$ cat config.mk
export PLATFORM = asap7
export DESIGN_NAME = hdmi_align_ctrl
export DESIGN_NICKNAME = d
export VERILOG_FILES = /design/src/rtl/hdmi_pkg.sv /design/src/rtl/hdmi_token_det.sv /design/src/rtl/hdmi_align_ctrl.sv
export SDC_FILE = /design/constraint.sdc
export NUM_CORES = 1
export LEC_CHECK = 0
export ABC_AREA = 1
export BUFFER_PORTS_ARGS = -buffer_cell BUFx2_ASAP7_75t_R
export CAP_MARGIN = 10
export CORE_AREA = 1 1 13.9 14.1
export CORNER = BC
export DETAILED_ROUTE_END_ITERATION = 12
export DIE_AREA = 0 0 14.9 15.1
export PLACE_DENSITY = 0.79
export SYNTH_ARGS = -nofsm -noshare
export SYNTH_HDL_FRONTEND = slang
export SYNTH_SLANG_ARGS = --single-unit
export TNS_END_PERCENT = 30
$ cat constraint.sdc
# times in ps, capacitances in fF
create_clock -name i_clk -period 470 [get_ports i_clk]
set_input_delay 70.5 -clock i_clk [delete_from_list [all_inputs] [get_ports i_clk]]
set_output_delay 70.5 -clock i_clk [all_outputs]
set_load 2 [all_outputs]
$ cat src/rtl/hdmi_pkg.sv
// Shared definitions for the HDMI word-alignment controller:
// FSM state encoding, TMDS control-token constants and a token-match helper.
package hdmi_pkg;

    typedef enum logic [2:0] {
        S_IDLE,
        S_LOAD,
        S_SETTLE,
        S_MEASURE,
        S_EVAL,
        S_SLIP,
        S_CENTER,
        S_LOCKED
    } state_t;

    localparam logic [9:0] TOK0 = 10'h354;
    localparam logic [9:0] TOK1 = 10'h0ab;
    localparam logic [9:0] TOK2 = 10'h154;
    localparam logic [9:0] TOK3 = 10'h2ab;

    localparam logic [4:0] TAP_LAST  = 5'd31;
    localparam logic [3:0] SLIP_LAST = 4'd9;

    function automatic logic is_token(input logic [9:0] w);
        return (w == TOK0) || (w == TOK1) || (w == TOK2) || (w == TOK3);
    endfunction

endpackage

$ cat src/rtl/hdmi_token_det.sv
// Registered TMDS control-token detector.
// Ports: i_clk, i_reset, i_word (raw word) -> o_tok (high the cycle after a token).
module hdmi_token_det
    import hdmi_pkg::*;
(
    input  logic       i_clk,
    input  logic       i_reset,
    input  logic [9:0] i_word,
    output logic       o_tok
);

    logic r_tok;

    always_ff @(posedge i_clk or posedge i_reset) begin
        if (i_reset) r_tok <= 1'b0;
        else         r_tok <= is_token(i_word);
    end

    assign o_tok = r_tok;

endmodule

$ cat src/rtl/hdmi_align_ctrl.sv
// HDMI word-alignment controller: sweeps IDELAY taps 0..31, finds the widest
// run of taps with enough control tokens, centers on it, else bit-slips.
// Ports: i_clk, i_reset, i_restart, i_word, i_delay -> o_ce, o_delay,
// o_bitslip, o_locked, o_eye.  Optional HDMI_ALIGN_MONITOR_EN adds a
// loss-of-token watchdog in LOCKED.
module hdmi_align_ctrl
    import hdmi_pkg::*;
#(
    parameter int SETTLE_CYCLES = 16,
    parameter int WINDOW_LG     = 10,
    parameter int TOKEN_MIN     = 8,
    parameter int MIN_EYE       = 4,
    parameter int LOSS_LG       = 20
) (
    input  logic       i_clk,
    input  logic       i_reset,
    input  logic       i_restart,
    input  logic [9:0] i_word,
    input  logic [4:0] i_delay,
    output logic       o_ce,
    output logic [4:0] o_delay,
    output logic       o_bitslip,
    output logic       o_locked,
    output logic [5:0] o_eye
);

    localparam logic [31:0] SETTLE_LAST = 32'(SETTLE_CYCLES - 1);
    localparam logic [31:0] WIN_LAST    = 32'((1 << WINDOW_LG) - 1);
    localparam logic [31:0] TOK_NEED    = 32'(TOKEN_MIN);
    localparam logic [5:0]  EYE_NEED    = 6'(MIN_EYE);

    state_t      r_state;
    logic [4:0]  r_tap;
    logic [31:0] r_cnt;
    logic [31:0] r_tokcnt;
    logic [4:0]  r_run_start;
    logic [5:0]  r_run_len;
    logic [4:0]  r_best_start;
    logic [5:0]  r_best_len;
    logic [3:0]  r_slips;
    logic        r_ce;
    logic [4:0]  r_delay;
    logic        r_bitslip;
    logic        r_locked;
    logic [5:0]  r_eye;
`ifdef HDMI_ALIGN_MONITOR_EN
    logic [LOSS_LG-1:0] r_loss;
`endif

    logic       w_tok;
    logic       w_good;
    logic [4:0] w_run_start_n;
    logic [5:0] w_run_len_n;
    logic [4:0] w_best_start_n;
    logic [5:0] w_best_len_n;
    logic [5:0] w_len_m1;
    logic [4:0] w_center;

    hdmi_token_det u_det (
        .i_clk   (i_clk),
        .i_reset (i_reset),
        .i_word  (i_word),
        .o_tok   (w_tok)
    );

    // Run/best bookkeeping for the tap under evaluation; best is updated
    // as a run grows, so a strictly longer later run replaces it while an
    // equal-length later run never does.
    always_comb begin
        w_good         = (r_tokcnt >= TOK_NEED) && (i_delay == r_tap);
        w_run_len_n    = 6'd0;
        w_run_start_n  = r_run_start;
        if (w_good) begin
            w_run_len_n   = r_run_len + 6'd1;
            w_run_start_n = (r_run_len == 6'd0) ? r_tap : r_run_start;
        end
        w_best_len_n   = r_best_len;
        w_best_start_n = r_best_start;
        if (w_run_len_n > r_best_len) begin
            w_best_len_n   = w_run_len_n;
            w_best_start_n = w_run_start_n;
        end
        w_len_m1 = w_best_len_n - 6'd1;
        w_center = w_best_start_n + w_len_m1[5:1];
    end

    always_ff @(posedge i_clk or posedge i_reset) begin
        if (i_reset) begin
            r_state      <= S_IDLE;
            r_tap        <= '0;
            r_cnt        <= '0;
            r_tokcnt     <= '0;
            r_run_start  <= '0;
            r_run_len    <= '0;
            r_best_start <= '0;
            r_best_len   <= '0;
            r_slips      <= '0;
            r_ce         <= 1'b0;
            r_delay      <= '0;
            r_bitslip    <= 1'b0;
            r_locked     <= 1'b0;
            r_eye        <= '0;
`ifdef HDMI_ALIGN_MONITOR_EN
            r_loss       <= '0;
`endif
        end else if (i_restart) begin
            r_state   <= S_IDLE;
            r_ce      <= 1'b0;
            r_bitslip <= 1'b0;
            r_locked  <= 1'b0;
        end else begin
            r_ce      <= 1'b0;
            r_bitslip <= 1'b0;
            unique case (r_state)
                S_IDLE: begin
                    r_tap        <= '0;
                    r_run_start  <= '0;
                    r_run_len    <= '0;
                    r_best_start <= '0;
                    r_best_len   <= '0;
                    r_slips      <= '0;
                    r_ce         <= 1'b1;
                    r_delay      <= '0;
                    r_state      <= S_LOAD;
                end
                S_LOAD: begin
                    r_cnt   <= '0;
                    r_state <= S_SETTLE;
                end
                S_SETTLE: begin
                    if (r_cnt == SETTLE_LAST) begin
                        r_cnt    <= '0;
                        r_tokcnt <= '0;
                        r_state  <= S_MEASURE;
                    end else begin
                        r_cnt <= r_cnt + 32'd1;
                    end
                end
                S_MEASURE: begin
                    if (w_tok && (r_tokcnt < TOK_NEED))
                        r_tokcnt <= r_tokcnt + 32'd1;
                    if (r_cnt == WIN_LAST) r_state <= S_EVAL;
                    else                   r_cnt   <= r_cnt + 32'd1;
                end
                S_EVAL: begin
                    r_run_len    <= w_run_len_n;
                    r_run_start  <= w_run_start_n;
                    r_best_len   <= w_best_len_n;
                    r_best_start <= w_best_start_n;
                    if (r_tap != TAP_LAST) begin
                        r_tap   <= r_tap + 5'd1;
                        r_delay <= r_tap + 5'd1;
                        r_ce    <= 1'b1;
                        r_state <= S_LOAD;
                    end else if (w_best_len_n >= EYE_NEED) begin
                        r_ce    <= 1'b1;
                        r_delay <= w_center;
                        r_eye   <= w_best_len_n;
                        r_state <= S_CENTER;
                    end else begin
                        r_bitslip    <= 1'b1;
                        r_slips      <= (r_slips == SLIP_LAST) ? 4'd0 : r_slips + 4'd1;
                        r_tap        <= '0;
                        r_run_start  <= '0;
                        r_run_len    <= '0;
                        r_best_start <= '0;
                        r_best_len   <= '0;
                        r_cnt        <= '0;
                        r_state      <= S_SLIP;
                    end
                end
                S_SLIP: begin
                    if (r_cnt == SETTLE_LAST) begin
                        r_ce    <= 1'b1;
                        r_delay <= '0;
                        r_state <= S_LOAD;
                    end else begin
                        r_cnt <= r_cnt + 32'd1;
                    end
                end
                S_CENTER: begin
                    r_locked <= 1'b1;
`ifdef HDMI_ALIGN_MONITOR_EN
                    r_loss   <= '0;
`endif
                    r_state  <= S_LOCKED;
                end
                S_LOCKED: begin
`ifdef HDMI_ALIGN_MONITOR_EN
                    if (w_tok) begin
                        r_loss <= '0;
                    end else if (r_loss == '1) begin
                        r_locked <= 1'b0;
                        r_state  <= S_IDLE;
                    end else begin
                        r_loss <= r_loss + 1'b1;
                    end
`else
                    r_state <= S_LOCKED;
`endif
                end
                default: r_state <= S_IDLE;
            endcase
        end
    end

    assign o_ce      = r_ce;
    assign o_delay   = r_delay;
    assign o_bitslip = r_bitslip;
    assign o_locked  = r_locked;
    assign o_eye     = r_eye;

endmodule

# After elaboration in Yosys (flattened, before gate mapping)
# Cells that the tools add are included.
# W data, S select, Z words.
op_classes:
  addsub: 6
  muxes: 51
  order_cmp: 4
  n_bitwise: 2
  n_eq_ne: 27
  reduce_logical: 20
op_table:
  columns: ["cell", "count"]
  rows:
  - ["$mux W32", 7]
  - ["$pmux W32 S5", 1]
  - ["$add A32 B1 Y32 const B", 2]
  - ["$pmux W32 S2", 1]
  - ["$mux W5", 12]
  - ["$mux W6", 6]
  - ["$eq A32 B10 Y1 const B", 1]
  - ["$eq A32 B4 Y1 const B", 1]
  - ["$ge A32 B4 Y1 const B", 1]
  - ["$lt A32 B4 Y1 const B", 1]
  - ["$pmux W5 S2", 3]
  - ["$pmux W6 S2", 2]
  - ["$pmux W3 S7", 1]
  - ["$eq A10 B10 Y1 const B", 2]
  - ["$mux W3", 5]
  - ["$ne A3 B3 Y1 const B", 5]
  - ["$pmux W5 S3", 1]
  - ["$ne A2 B2 Y1 const B", 7]
  - ["$eq A3 B3 Y1 const B", 4]
  - ["$reduce_and A4 Y1", 3]
  - ["$eq A10 B8 Y1 const B", 1]
  - ["$eq A10 B9 Y1 const B", 1]
  - ["$mux W1", 10]
  - ["$add A6 B1 Y6 const B", 1]
  - ["23 further kinds", 31]
word_totals:
  out_inout_bits: 14
  ff_bits: 109
  word_cells: 124

# Logic depth before layout (Yosys ltp)
# Gate-level depths: netlist of run 1.
depth:
  depth_word: 10
  ltp_mapped: 23
  depth_no_buf: 22

# By module
# A second synthesis of run 1 with hierarchy kept.
unflattened:
  hier_cells: 777
  hier_area_um2: 102.424
by_module_without_submodules:
  columns: ["module", "area_per_inst_um2", "instances", "seq_area_each_um2", "cells_per_inst"]
  rows:
  - ["hdmi_align_ctrl", 100.325, 1, 40.941, 756]
  - ["hdmi_token_det", 2.100, 1, 0.379, 21]

# Worst setup path after synthesis of run 1
# No wires, ideal clock.
synth_path:
  path_kind: "input port to flip-flop"
  from: "input i_delay[3]"
  to: "register r_cnt[20]"
  n_path_buf: 1
  t_arrival_ps: 434.3
  cell_stages: 21
  setup_ps: 14.9
  path_slack_ps: 20.8
  path_cell_list: "XOR2x2 -> NAND2x2 -> NOR3x2 -> NAND2x2 -> OAI21x1 -> NAND2x2 -> NOR2x1 -> AOI21x1 -> NAND2x2 -> NAND2x2 -> NAND2x2 -> INVx3 -> AND3x2 -> INVx1 -> OA21x2 -> BUFx6f -> NOR2x2 -> NAND2x2 -> OR2x6 -> AND2x4 -> NOR2x2"
synth_between:
  elab_chain_cells: 8
synth_rtl:
  columns: ["item", "line", "source"]
  rows:
  - ["from (decl)", "hdmi_align_ctrl.sv:19", "input logic [4:0] i_delay,"]
  - ["$eq A5 B5 Y1 *", "hdmi_align_ctrl.sv:70", "w_good = (r_tokcnt >= TOK_NEED) && (i_delay == r_tap);"]
  - ["$logic_and A1 B1 Y1 *", "hdmi_align_ctrl.sv:70", null]
  - ["$mux W6 *", "hdmi_align_ctrl.sv:73", "if (w_good) begin"]
  - ["$gt A6 B6 Y1", "hdmi_align_ctrl.sv:79", "if (w_run_len_n > r_best_len) begin"]
  - ["$mux W6 *", "hdmi_align_ctrl.sv:79", null]
  - ["$ge A6 B3 Y1 *", "hdmi_align_ctrl.sv:155", "end else if (w_best_len_n >= EYE_NEED) begin"]
  - ["$ne A2 B2 Y1 (no line) *", null, null]
  - ["$reduce_and A6 Y1 (no line) *", null, null]
  - ["to (signal assigned)", "hdmi_align_ctrl.sv:136", "r_cnt <= r_cnt + 32'd1;"]
  - ["to (signal assigned)", "hdmi_align_ctrl.sv:143", "else r_cnt <= r_cnt + 32'd1;"]
  - ["to (signal assigned)", "hdmi_align_ctrl.sv:178", "r_cnt <= r_cnt + 32'd1;"]
  - ["to (decl)", "hdmi_align_ctrl.sv:34", "logic [31:0] r_cnt;"]
# Every way passes the cells marked *; elsewhere a longest branch is shown, timed or not.
# A chain may end at the register's enable or synchronous reset.

# Worst setup path after layout of run 1
layout_path:
  from: "register r_tokcnt[3]"
  to: "register r_delay[2] (netlist: o_delay[2])"
layout_between:
  elab_chain_cells: 10
  elab_cells_between_ends: 15
  classes_between: "add/sub (2); order compare (3); eq/ne (1); mux (7); reduce/logical (2)"
layout_rtl:
  columns: ["item", "line", "source"]
  rows:
  - ["from (decl)", "hdmi_align_ctrl.sv:35", "logic [31:0] r_tokcnt;"]
  - ["from (signal assigned)", "hdmi_align_ctrl.sv:141", "r_tokcnt <= r_tokcnt + 32'd1;"]
  - ["$ge A32 B4 Y1 *", "hdmi_align_ctrl.sv:70", null]
  - ["$logic_and A1 B1 Y1 *", "hdmi_align_ctrl.sv:70", null]
  - ["$mux W6", "hdmi_align_ctrl.sv:73", null]
  - ["$gt A6 B6 Y1", "hdmi_align_ctrl.sv:79", null]
  - ["$mux W6", "hdmi_align_ctrl.sv:79", null]
  - ["$sub A6 B1 Y6", "hdmi_align_ctrl.sv:83", "w_len_m1 = w_best_len_n - 6'd1;"]
  - ["$add A5 B5 Y5", "hdmi_align_ctrl.sv:84", "w_center = w_best_start_n + w_len_m1[5:1];"]
  - ["$mux W5", "hdmi_align_ctrl.sv:155", null]
  - ["$mux W5", "hdmi_align_ctrl.sv:150", "if (r_tap != TAP_LAST) begin"]
  - ["$pmux W5 S3", "hdmi_align_ctrl.sv:114", "unique case (r_state)"]
  - ["to (signal assigned)", "hdmi_align_ctrl.sv:152", "r_delay <= r_tap + 5'd1;"]
  - ["to (signal assigned)", "hdmi_align_ctrl.sv:157", "r_delay <= w_center;"]
  - ["to (decl)", "hdmi_align_ctrl.sv:42", "logic [4:0] r_delay;"]
# Every way passes the cells marked *; elsewhere a longest branch is shown, timed or not. The select of a mux whose other input is x is not followed.

==> results of run 1 <==
==> critical path: cells and delay by family, from the launching register on <==
family	cells	cell delay, ps
flops	1	54
fa+ha+maj	1	38
buf+inv	2	44
compound gates	5	99
simple gates	12	202
==> registers in the layout, summed over array words and instances, names as in the netlist <==
name and flops:
r_run_start 5, u_det.o_tok 1, o_locked 1, o_ce 1, o_bitslip 1, r_cnt 32, r_tokcnt 32, r_tap 5
r_best_len 6, r_best_start 5, r_state 3, r_run_len 6, o_delay 5, o_eye 6
==> through the flow <==
stage               instance area (um2)  setup slack, ps  power [W]
floorplan                           106             20.8   0.000753
global placement                    111             4.01   0.000781
detailed placement                  111            -2.06   0.000790
CTS                                 113             7.68   0.000978
global route                        113             1.32    0.00102
finish                              113             22.1   0.000987
==> how the worst min path moves through the flow <==
stage                   endpoint  slack, ps  cells past startpoint
finish              r_tokcnt[28]         37                      1
global route         u_det.o_tok         37                      3
CTS                  u_det.o_tok         38                      3
detailed placement  r_tokcnt[28]         38                      1
global placement    r_tokcnt[20]         37                      1
floorplan           r_tokcnt[11]         36                      1
==> synthesized netlist by cell type (2+ instances only) <==
library cell | instances | area (um2)
AND2x4 | 4 | 0.583
AND3x1 | 42 | 3.67
INVx1 | 111 | 4.86
AOI21x1 | 46 | 5.37
BUFx6f | 4 | 0.583
OAI22x1 | 11 | 1.60
OR2x2 | 2 | 0.175
AO32x1 | 10 | 1.17
OR4x1 | 8 | 0.816
OAI21x1 | 30 | 3.50
AND5x1 | 10 | 1.17
NOR3x1 | 12 | 1.92
NAND3x1 | 15 | 2.41
NAND2x2 | 12 | 1.75
XNOR2x2 | 5 | 0.802
NAND2x1 | 59 | 5.16
DFFASRHQNx1 | 109 | 41.3
OA21x2 | 18 | 1.84
AND4x1 | 11 | 1.12
NOR2x1 | 92 | 8.05
AO22x1 | 10 | 1.31
NOR3x2 | 2 | 0.583
BUFx2 | 13 | 0.948
AND2x2 | 25 | 2.19
AND3x4 | 3 | 0.612
OR5x1 | 2 | 0.233
NOR2x2 | 4 | 0.583
AO21x1 | 38 | 3.32
XOR2x2 | 12 | 1.92
==> cells by family after synthesis <==
kind of cell / share of synthesized area
other: 0.000432
flip-flops: 0.408
buffers and inverters: 0.0697
AO/OA/AOI/OAI: 0.181
XOR/XNOR: 0.0287
AND/OR/NAND/NOR: 0.310
adder cells (fa/ha/maj): 0.00202
==> where the power goes <==
| group | leakage [nW] | switching [W] | internal (W) |
|---|---|---|---|
| sequential | 10.9 | 0.0000426 | 0.000272 |
| clock | 1.30 | 0.000123 | 0.0000693 |
| combinational | 45.0 | 0.000318 | 0.000163 |
| total | 57.2 | 0.000483 | 0.000504 |
==> metal layers <==
metal | wire, um | part of all wire | up-vias | global-route usage
M1 | - | - | 2610 | -
M2 | 656 | 0.38 | 3829 | 0.224
M3 | 919 | 0.53 | 354 | 0.207
M4 | 140 | 0.080 | 26 | 0.0191
M5 | 28 | 0.016 | 0 | 0.0226
M6 | 0 | 0 | 0 | 0
M7 | 0 | 0 | - | 0
==> cell type report <==
type                       count  area (um2)  area share
sequential                   109        41.3       0.366
inverter                     115        5.21      0.0461
multi-input combinational    489        52.8       0.467
tap                           96        2.80      0.0248
clock inverter                 6       0.729     0.00645
clock buffer                  10        1.15      0.0102
timing repair buffer          51        4.20      0.0372
tie                          109        4.77      0.0422
==> timing repair <==
action	4_1_cts	5_1_grt
endpoints found under the hold margin	0	0
gates resized for setup	0	1
setup buffers	0	4
endpoints found under the setup margin	0	20
==> results.toml, run 1 <==
[timing]
tns_ps = 0
number_of_max_slew_violations_in_the_final_report = 0
fmax_mhz = 2230
fin_worst_hold_slack_ps = 37.3
post-route-period-util = 0.953
unrepaired_setup_endpoints_after_global_routing = "false"
final-setup-viol-count = 0
final_hold_viol_count = 0
tightestPinTransition_ps = 223
skew_ps = 4.62
timing.slew.headroom = 0.303
period_minus_slack_ps = 448

[worst_setup_path]
cp.required_ps = 519
worst_r2r_endpoint = "o_delay[2]"
setup_crit_start = "r_tokcnt[3]"
cp_cell_sequence = "NAND2x1, NOR2x1, NAND2x1, NOR2x1, NAND2x2, NAND2x2, OAI21x1, NAND2x2, NOR2x1, AOI21x1, BUFx3, AOI21x1, NOR2x1, NOR2x1, NAND2x1, INVx1, NOR2x1, FAx1, AO21x1, AO32x1"
timing.critical_path.slowest_stage_cell = "DFFASRHQNx1"
cpPeakStageDelay_ps = 54
worstReg2RegStart = "r_tokcnt[3]"
worstSetupEndpointType = "flip-flop"
timing_worst_setup_path_type = "reg -> reg"
timing.critical_path.from_type = "flip-flop"
critical_path.max_fanout = 9
crit_path_frequent_cell = "NOR2x1"
timing.critical_path.arrival_ps = 497
ff2ff_setup_slack_ps = 22
worst_r2r_path_depth = 20
setup.worst_path.end = "o_delay[2]"

[route]
post_drt_wl_per_cell_um = 1.77
drt_first_iter_violations = 147
route.vias.total = 6819
drc = 0
antenna_left = 0
vias_per_cell = 6.92
drt_first_pass_iters = 4
drt_wl_total_um = 1750

[floorplan]
core_region_area_um2 = 167
floorplan.rows = 48
ios = 32
die_outline_area_um2 = 225
dieWidth_um = 14.9
floorplan.initialDensity = 0.608
die_height_um = 15.1

[finish]
final_core_utilization = 0.678
final_layout_size_suffix_gt1_frac = 0.182
instances_no_fill = 985
fillerInstances = 818
area_growth_pct = 11.6
final_cell_mix = "INVx1 (109), DFFASRHQNx1 (109), TIEHIx1 (109)"
finalNetCount = 903
num_antenna_cells = 0

[yosys]
postSynthCellCount = 733
synth-async-reset-ratio = 1.00
synth.distinct_cells = 42
synth.yosys.warnings = 1
yosysSeqAreaShare = 0.408
synth.ff_latch_count = 109
synth_flop_cell = "DFFASRHQNx1"
post_synth.cell_area_avg_um2 = 0.138
combined_area_of_all_synthesized_cells_um2 = 101

[placed_design]
gpl.final_weighted_congestion = 0.595
port_buffers = 30
hpwl_um = 1340
place.detailed.instances = 965

[clock_network]
cts_root_buffer = "BUFx4"
cts_tree = "done"
clk_pin_slew_worst_paths_ps = 23
clkSinkCount = 109
h-tree-depth = 3
largest_buffer_count_on_any_clock_path = 2
cts_hold_buffers = 0
clk_latency_ps = 52
total_clock_buffers_created_by_cts = 9

[global_routing]
grt_start_max_net_pins = 67
grt_pass1_vias = 6366
grt_remaining_overflow = 0
first_pass_grt_wire_length_um = 2920
globalRouteTotalUtil = 0.0974

[status]
status = "finished clean"

[min_path]
launch_point_of_the_worst_hold_path = "r_tokcnt[28]"
hold_path.class = "reg -> reg"

[job]
maxCapViolCount = 0

[power_and_ir_drop]
power_leakage_nw = 57.2
largest_voltage_drop_on_the_vdd_net_v = 0.00460
power_per_cell_area_nw_per_um2 = 8740
(Power assumes the default switching activity.)
==> run 2, diff against run 1 <==
CORE_AREA = 1.5 1.5 14.4 14.6   (was 1 1 13.9 14.1)
DIE_AREA = 0 0 15.9 16.1   (was 0 0 14.9 15.1)
==> results.toml, run 2 (synthesized netlist as in run 1, its figures left out) <==
[timing]
unrepaired_setup_endpoints_after_global_routing = "false"
skew_ps = 5.11
timing.slew.headroom = 0.277
fmax_mhz = 2210
final-setup-viol-count = 0
tns_ps = 0
number_of_max_slew_violations_in_the_final_report = 0
post-route-period-util = 0.963
tightestPinTransition_ps = 231
period_minus_slack_ps = 453
final_hold_viol_count = 0

[clock_network]
h-tree-depth = 3
clk_pin_slew_worst_paths_ps = 23
clk_latency_ps = 52
post-cts-setup-buffer-count = 0
total_clock_buffers_created_by_cts = 9
clkSinkCount = 109
cts_root_buffer = "BUFx4"
largest_buffer_count_on_any_clock_path = 2
cts_tree = "done"
cts_hold_buffers = 0
cts_resized = 0

[worst_setup_path]
timing.critical_path.from_type = "flip-flop"
timing.critical_path.arrival_ps = 492
ff2ff_setup_slack_ps = 17
setup_crit_start = "r_tap[0]"
cp.required_ps = 509
timing_worst_setup_path_type = "reg -> reg"
worstReg2RegStart = "r_tap[0]"
worstSetupEndpointType = "flip-flop"
critical_path.max_fanout = 9

[route]
route.vias.total = 6739
antenna_left = 0
drt_first_iter_violations = 171
drt_first_pass_iters = 4
m3_wirelength_um = 920
drt_wl_total_um = 1750
wirelength_m2_um = 641
top_layer = "M5"
vias_per_cell = 6.88
drc = 0
post_drt_wl_per_cell_um = 1.78
m4_wirelength_um = 158

[global_routing]
grt_start_max_net_pins = 110
globalRouteTotalUtil = 0.0855
grt_remaining_overflow = 0
grt_pass1_vias = 6272
first_pass_grt_wire_length_um = 2930

[status]
status = "finished clean"

[floorplan]
ios = 32
floorplan.initialDensity = 0.608
die_height_um = 16.1
floorplan.rows = 48
core_region_area_um2 = 167
die_outline_area_um2 = 256
dieWidth_um = 15.9

[finish]
fillerInstances = 844
final_layout_size_suffix_gt1_frac = 0.176
most_frequent_standard_cell_in_the_layout_excluding_fill_and_tap_cells = "INVx1"
finalNetCount = 898
final_cell_mix = "INVx1 (110), DFFASRHQNx1 (109), TIEHIx1 (109)"
num_antenna_cells = 0
instances_no_fill = 980
area_growth_pct = 11.4
biggestRegsByFlops = "r_cnt x32, r_tokcnt x32"

[min_path]
hold_path.class = "reg -> reg"
launch_point_of_the_worst_hold_path = "r_tokcnt[19]"

[placed_design]
port_buffers = 30
place.detailed.instances = 964
gpl.final_weighted_congestion = 0.559
hpwl_um = 1360

[power_and_ir_drop]
total_power_w = 0.000977
largest_voltage_drop_on_the_vdd_net_v = 0.00371
power_leakage_nw = 56.6
power_per_cell_area_nw_per_um2 = 8670

[job]
maxCapViolCount = 0
## run 2: critical path, cell delays in order (launching register included)
cell and delay [ps]:
DFFASRHQNx1 61, XOR2x2 31, NAND2x2 11, NOR3x2 18, NAND2x2 30, OAI21x1 24
NAND2x2 18, NOR3x2 22, NOR2x1 23, NAND2x1 14, NAND2x2 19, INVx3 10
AND3x2 18, INVx1 7, OA21x2 20, NOR2x2 18, NAND2x2 31, INVx4 18
AO21x1 22, AOI21x1 9
## run 2: worst paths after layout
kind | end | depth (start not counted)
setup / recovery | r_cnt[3] | 19
hold / removal | r_tokcnt[19] | 1
setup reg to reg | r_cnt[3] | 19
hold reg to reg | r_tokcnt[19] | 1
max in group asynchronous | r_tokcnt[27] | 3
min in group asynchronous | r_cnt[27] | 3
## run 2: power breakdown
| group | switching, W | internal, W |
|---|---|---|
| Combinational | 0.000313 | 0.000155 |
| Sequential | 0.0000434 | 0.000272 |
| Clock | 0.000122 | 0.0000719 |
## run 2: metal layers
metal	track usage	up-vias
M1	-	2600
M2	0.199	3755
M3	0.180	362
M4	0.0214	22
M5	0.0152	0
M6	0	0
M7	0	-
## run 2: layout make-up
type / instances / area, um2 / share of cell area
Sequential cell: 109 / 41.3 / 0.367
Clock buffer: 11 / 1.22 / 0.0109
Tap cell: 96 / 2.80 / 0.0248
Timing Repair Buffer: 46 / 3.70 / 0.0329
Multi-Input combinational cell: 489 / 52.8 / 0.468
Inverter: 115 / 5.19 / 0.0461
Tie cell: 109 / 4.77 / 0.0423
Clock inverter: 5 / 0.919 / 0.00815
## run 2: metrics by stage
| step | setup WS (ps) | instance area (um2) | utilization | hold WS (ps) |
|---|---|---|---|---|
| 3_5_place_dp | 3.78 | 111 | 0.664 | 37.7 |
| 5_1_grt | 0.138 | 113 | 0.677 | 36.7 |
| 3_3_place_gp | 7.96 | 111 | 0.664 | 37.0 |
| 2_1_floorplan | 20.8 | 106 | - | 36.1 |
| 6_report | 17.3 | 113 | 0.677 | 37.6 |
| 4_1_cts | 19.5 | 113 | 0.677 | 37.6 |
==> run 3, diff against run 2 <==
GPL_TIMING_DRIVEN = 0   (was default)
==> results.toml, run 3 (synthesized netlist as in run 1, its figures left out) <==
[worst_setup_path]
cp_num_cells = 23
ff2ff_setup_slack_ps = 14
worstSetupEndpointType = "flip-flop"
critical_path.max_fanout = 9
timing.critical_path.slowest_stage_cell = "DFFASRHQNx1"
worstReg2RegStart = "r_tokcnt[3]"
cp_cell_sequence = "NAND2x1, NOR2x1, NAND2x1, NOR2x1, NAND2x2, NAND2x2, OAI21x1, BUFx3, OAI21x1, OAI21x1, BUFx3, NOR3x1, NOR2x1, NOR2x2, AND3x2, INVx1, OA21x2, BUFx6f, NOR2x2, NAND2x2, INVx4, AO21x1, AOI21x1"
timing_worst_setup_path_type = "reg -> reg"
timing.critical_path.arrival_ps = 493
cp.required_ps = 506
timing.critical_path.from_type = "flip-flop"
worst_r2r_endpoint = "r_cnt[3]"
critical-path-top-delay-family = "simple AND/OR/NAND/NOR gates"
cpPeakStageDelay_ps = 53
setup.worst_path.end = "r_cnt[3]"
setup_crit_start = "r_tokcnt[3]"
worst_r2r_path_depth = 23
path_buf_inv = 5

[finish]
num_antenna_cells = 0
final_layout_size_suffix_gt1_frac = 0.205
final_cell_mix = "INVx1 (110), DFFASRHQNx1 (109), TIEHIx1 (109)"
finalNetCount = 929
final_core_utilization = 0.695
most_frequent_standard_cell_in_the_layout_excluding_fill_and_tap_cells = "INVx1"
biggestRegsByFlops = "r_cnt x32, r_tokcnt x32"
area_growth_pct = 14.5

[clock_network]
clk_latency_ps = 52
cts_hold_buffers = 0
clk_pin_slew_worst_paths_ps = 24
cts_root_buffer = "BUFx4"
clkSinkCount = 109
cts_tree = "done"
total_clock_buffers_created_by_cts = 9
largest_buffer_count_on_any_clock_path = 2
h-tree-depth = 3

[floorplan]
floorplan.rows = 48
dieWidth_um = 15.9
ios = 32
floorplan.initialDensity = 0.608
die_outline_area_um2 = 256
core_region_area_um2 = 167
die_height_um = 16.1

[global_routing]
grt_start_max_net_pins = 42
grt_remaining_overflow = 0
grt_pass1_vias = 6412
first_pass_grt_wire_length_um = 3030
globalRouteTotalUtil = 0.0882

[placed_design]
hpwl_um = 1400
gpl.final_weighted_congestion = 0.574
port_buffers = 30

[timing]
period_minus_slack_ps = 456
fmax_mhz = 2190
final-setup-viol-count = 0
timing.slew.headroom = 0.700
final_hold_viol_count = 0
number_of_max_slew_violations_in_the_final_report = 0
skew_ps = 4.96
post-route-period-util = 0.971
tightestPinTransition_ps = 96.0

[route]
route.vias.total = 6956
drc = 0
vias_per_cell = 6.88
drt_wl_total_um = 1820
drt_first_iter_violations = 203
post_drt_wl_per_cell_um = 1.80
drt_first_pass_iters = 4
antenna_left = 0

[power_and_ir_drop]
power_leakage_nw = 60.9
largest_voltage_drop_on_the_vdd_net_v = 0.00406
logic_pwr_share = 0.523
netSwitchingFraction = 0.471
cell_internal_pwr_w = 0.000556
share_clk_of_total_power = 0.183
power_per_cell_area_nw_per_um2 = 9080
power_switching_w = 0.000496
total_power_w = 0.00105
seq_power_share = 0.294

[min_path]
hold_path.class = "reg -> reg"

[job]
maxCapViolCount = 0

[status]
status = "finished clean"
## run 3: metal layers
| layer | track usage | routed length, um | part of all wire |
|---|---|---|---|
| M2 | 0.210 | 649 | 0.36 |
| M3 | 0.184 | 963 | 0.53 |
| M4 | 0.0167 | 181 | 0.099 |
| M5 | 0.0173 | 28 | 0.015 |
| M6 | 0 | 0 | 0 |
| M7 | 0 | 0 | 0 |
## run 3: final cells by class
cell class	count	area, um2
tie	109	4.77
tap	96	2.80
inverter	115	5.19
multi-input combinational	489	52.8
clock buffer	10	1.15
fill	822	50.7
buffer	19	1.88
sequential	109	41.3
clock inverter	6	0.729
timing repair buffer	58	5.16
## run 3: per-stage QoR
step                      hold slack, ps  cells  area, um2  setup WS (ps)  setup TNS (ps)
after global routing                36.5   1011        116          -2.60           -5.97
after global placement              37.0    967        111          -23.3            -465
after CTS                           37.4    990        114           1.56               0
after detailed placement            37.5    969        112          -27.8            -648
final                               37.4   1011        116           13.6               0
after floorplan                     36.1    841        106           20.8               0
## run 3: power groups by stage
stage	sequential, W	clock, W	combinational [W]
3_5_place_dp	0.000319	0	0.000492
2_1_floorplan	0.000315	0	0.000438
3_3_place_gp	0.000318	0	0.000483
6_report	0.000310	0.000192	0.000550
4_1_cts	0.000310	0.000193	0.000495
5_1_grt	0.000313	0.000204	0.000577
## run 3: worst min-delay path by stage
stage	from	to	slack, ps	cells after the start
3_3_place_gp	r_tokcnt[27]	r_tokcnt[27]	37	1
5_1_grt	i_reset	r_cnt[27]	36	2
3_5_place_dp	r_tokcnt[16]	r_tokcnt[16]	37	1
2_1_floorplan	r_tokcnt[11]	r_tokcnt[11]	36	1
6_report	r_tokcnt[28]	r_tokcnt[28]	37	1
4_1_cts	i_word[1]	u_det.o_tok	37	3
## run 3: what timing repair did
item / 4_1_cts / 5_1_grt
setup buffers: 5 / 21
pin swaps: 2 / 6
setup endpoints to repair: 28 / 37
gates resized for setup: 1 / 0
## run 3: worst reg2reg max path: stages, from the launching register on
cell         delay [ps]
DFFASRHQNx1          53
NAND2x1              17
NOR2x1               12
NAND2x1              10
NOR2x1               11
NAND2x2              19
NAND2x2              18
OAI21x1              28
BUFx3                20
OAI21x1               9
OAI21x1              11
BUFx3                19
NOR3x1                9
NOR2x1               21
NOR2x2               20
AND3x2               21
INVx1                 8
OA21x2               17
BUFx6f               15
NOR2x2               26
NAND2x2              27
INVx4                17
AO21x1               23
AOI21x1               9
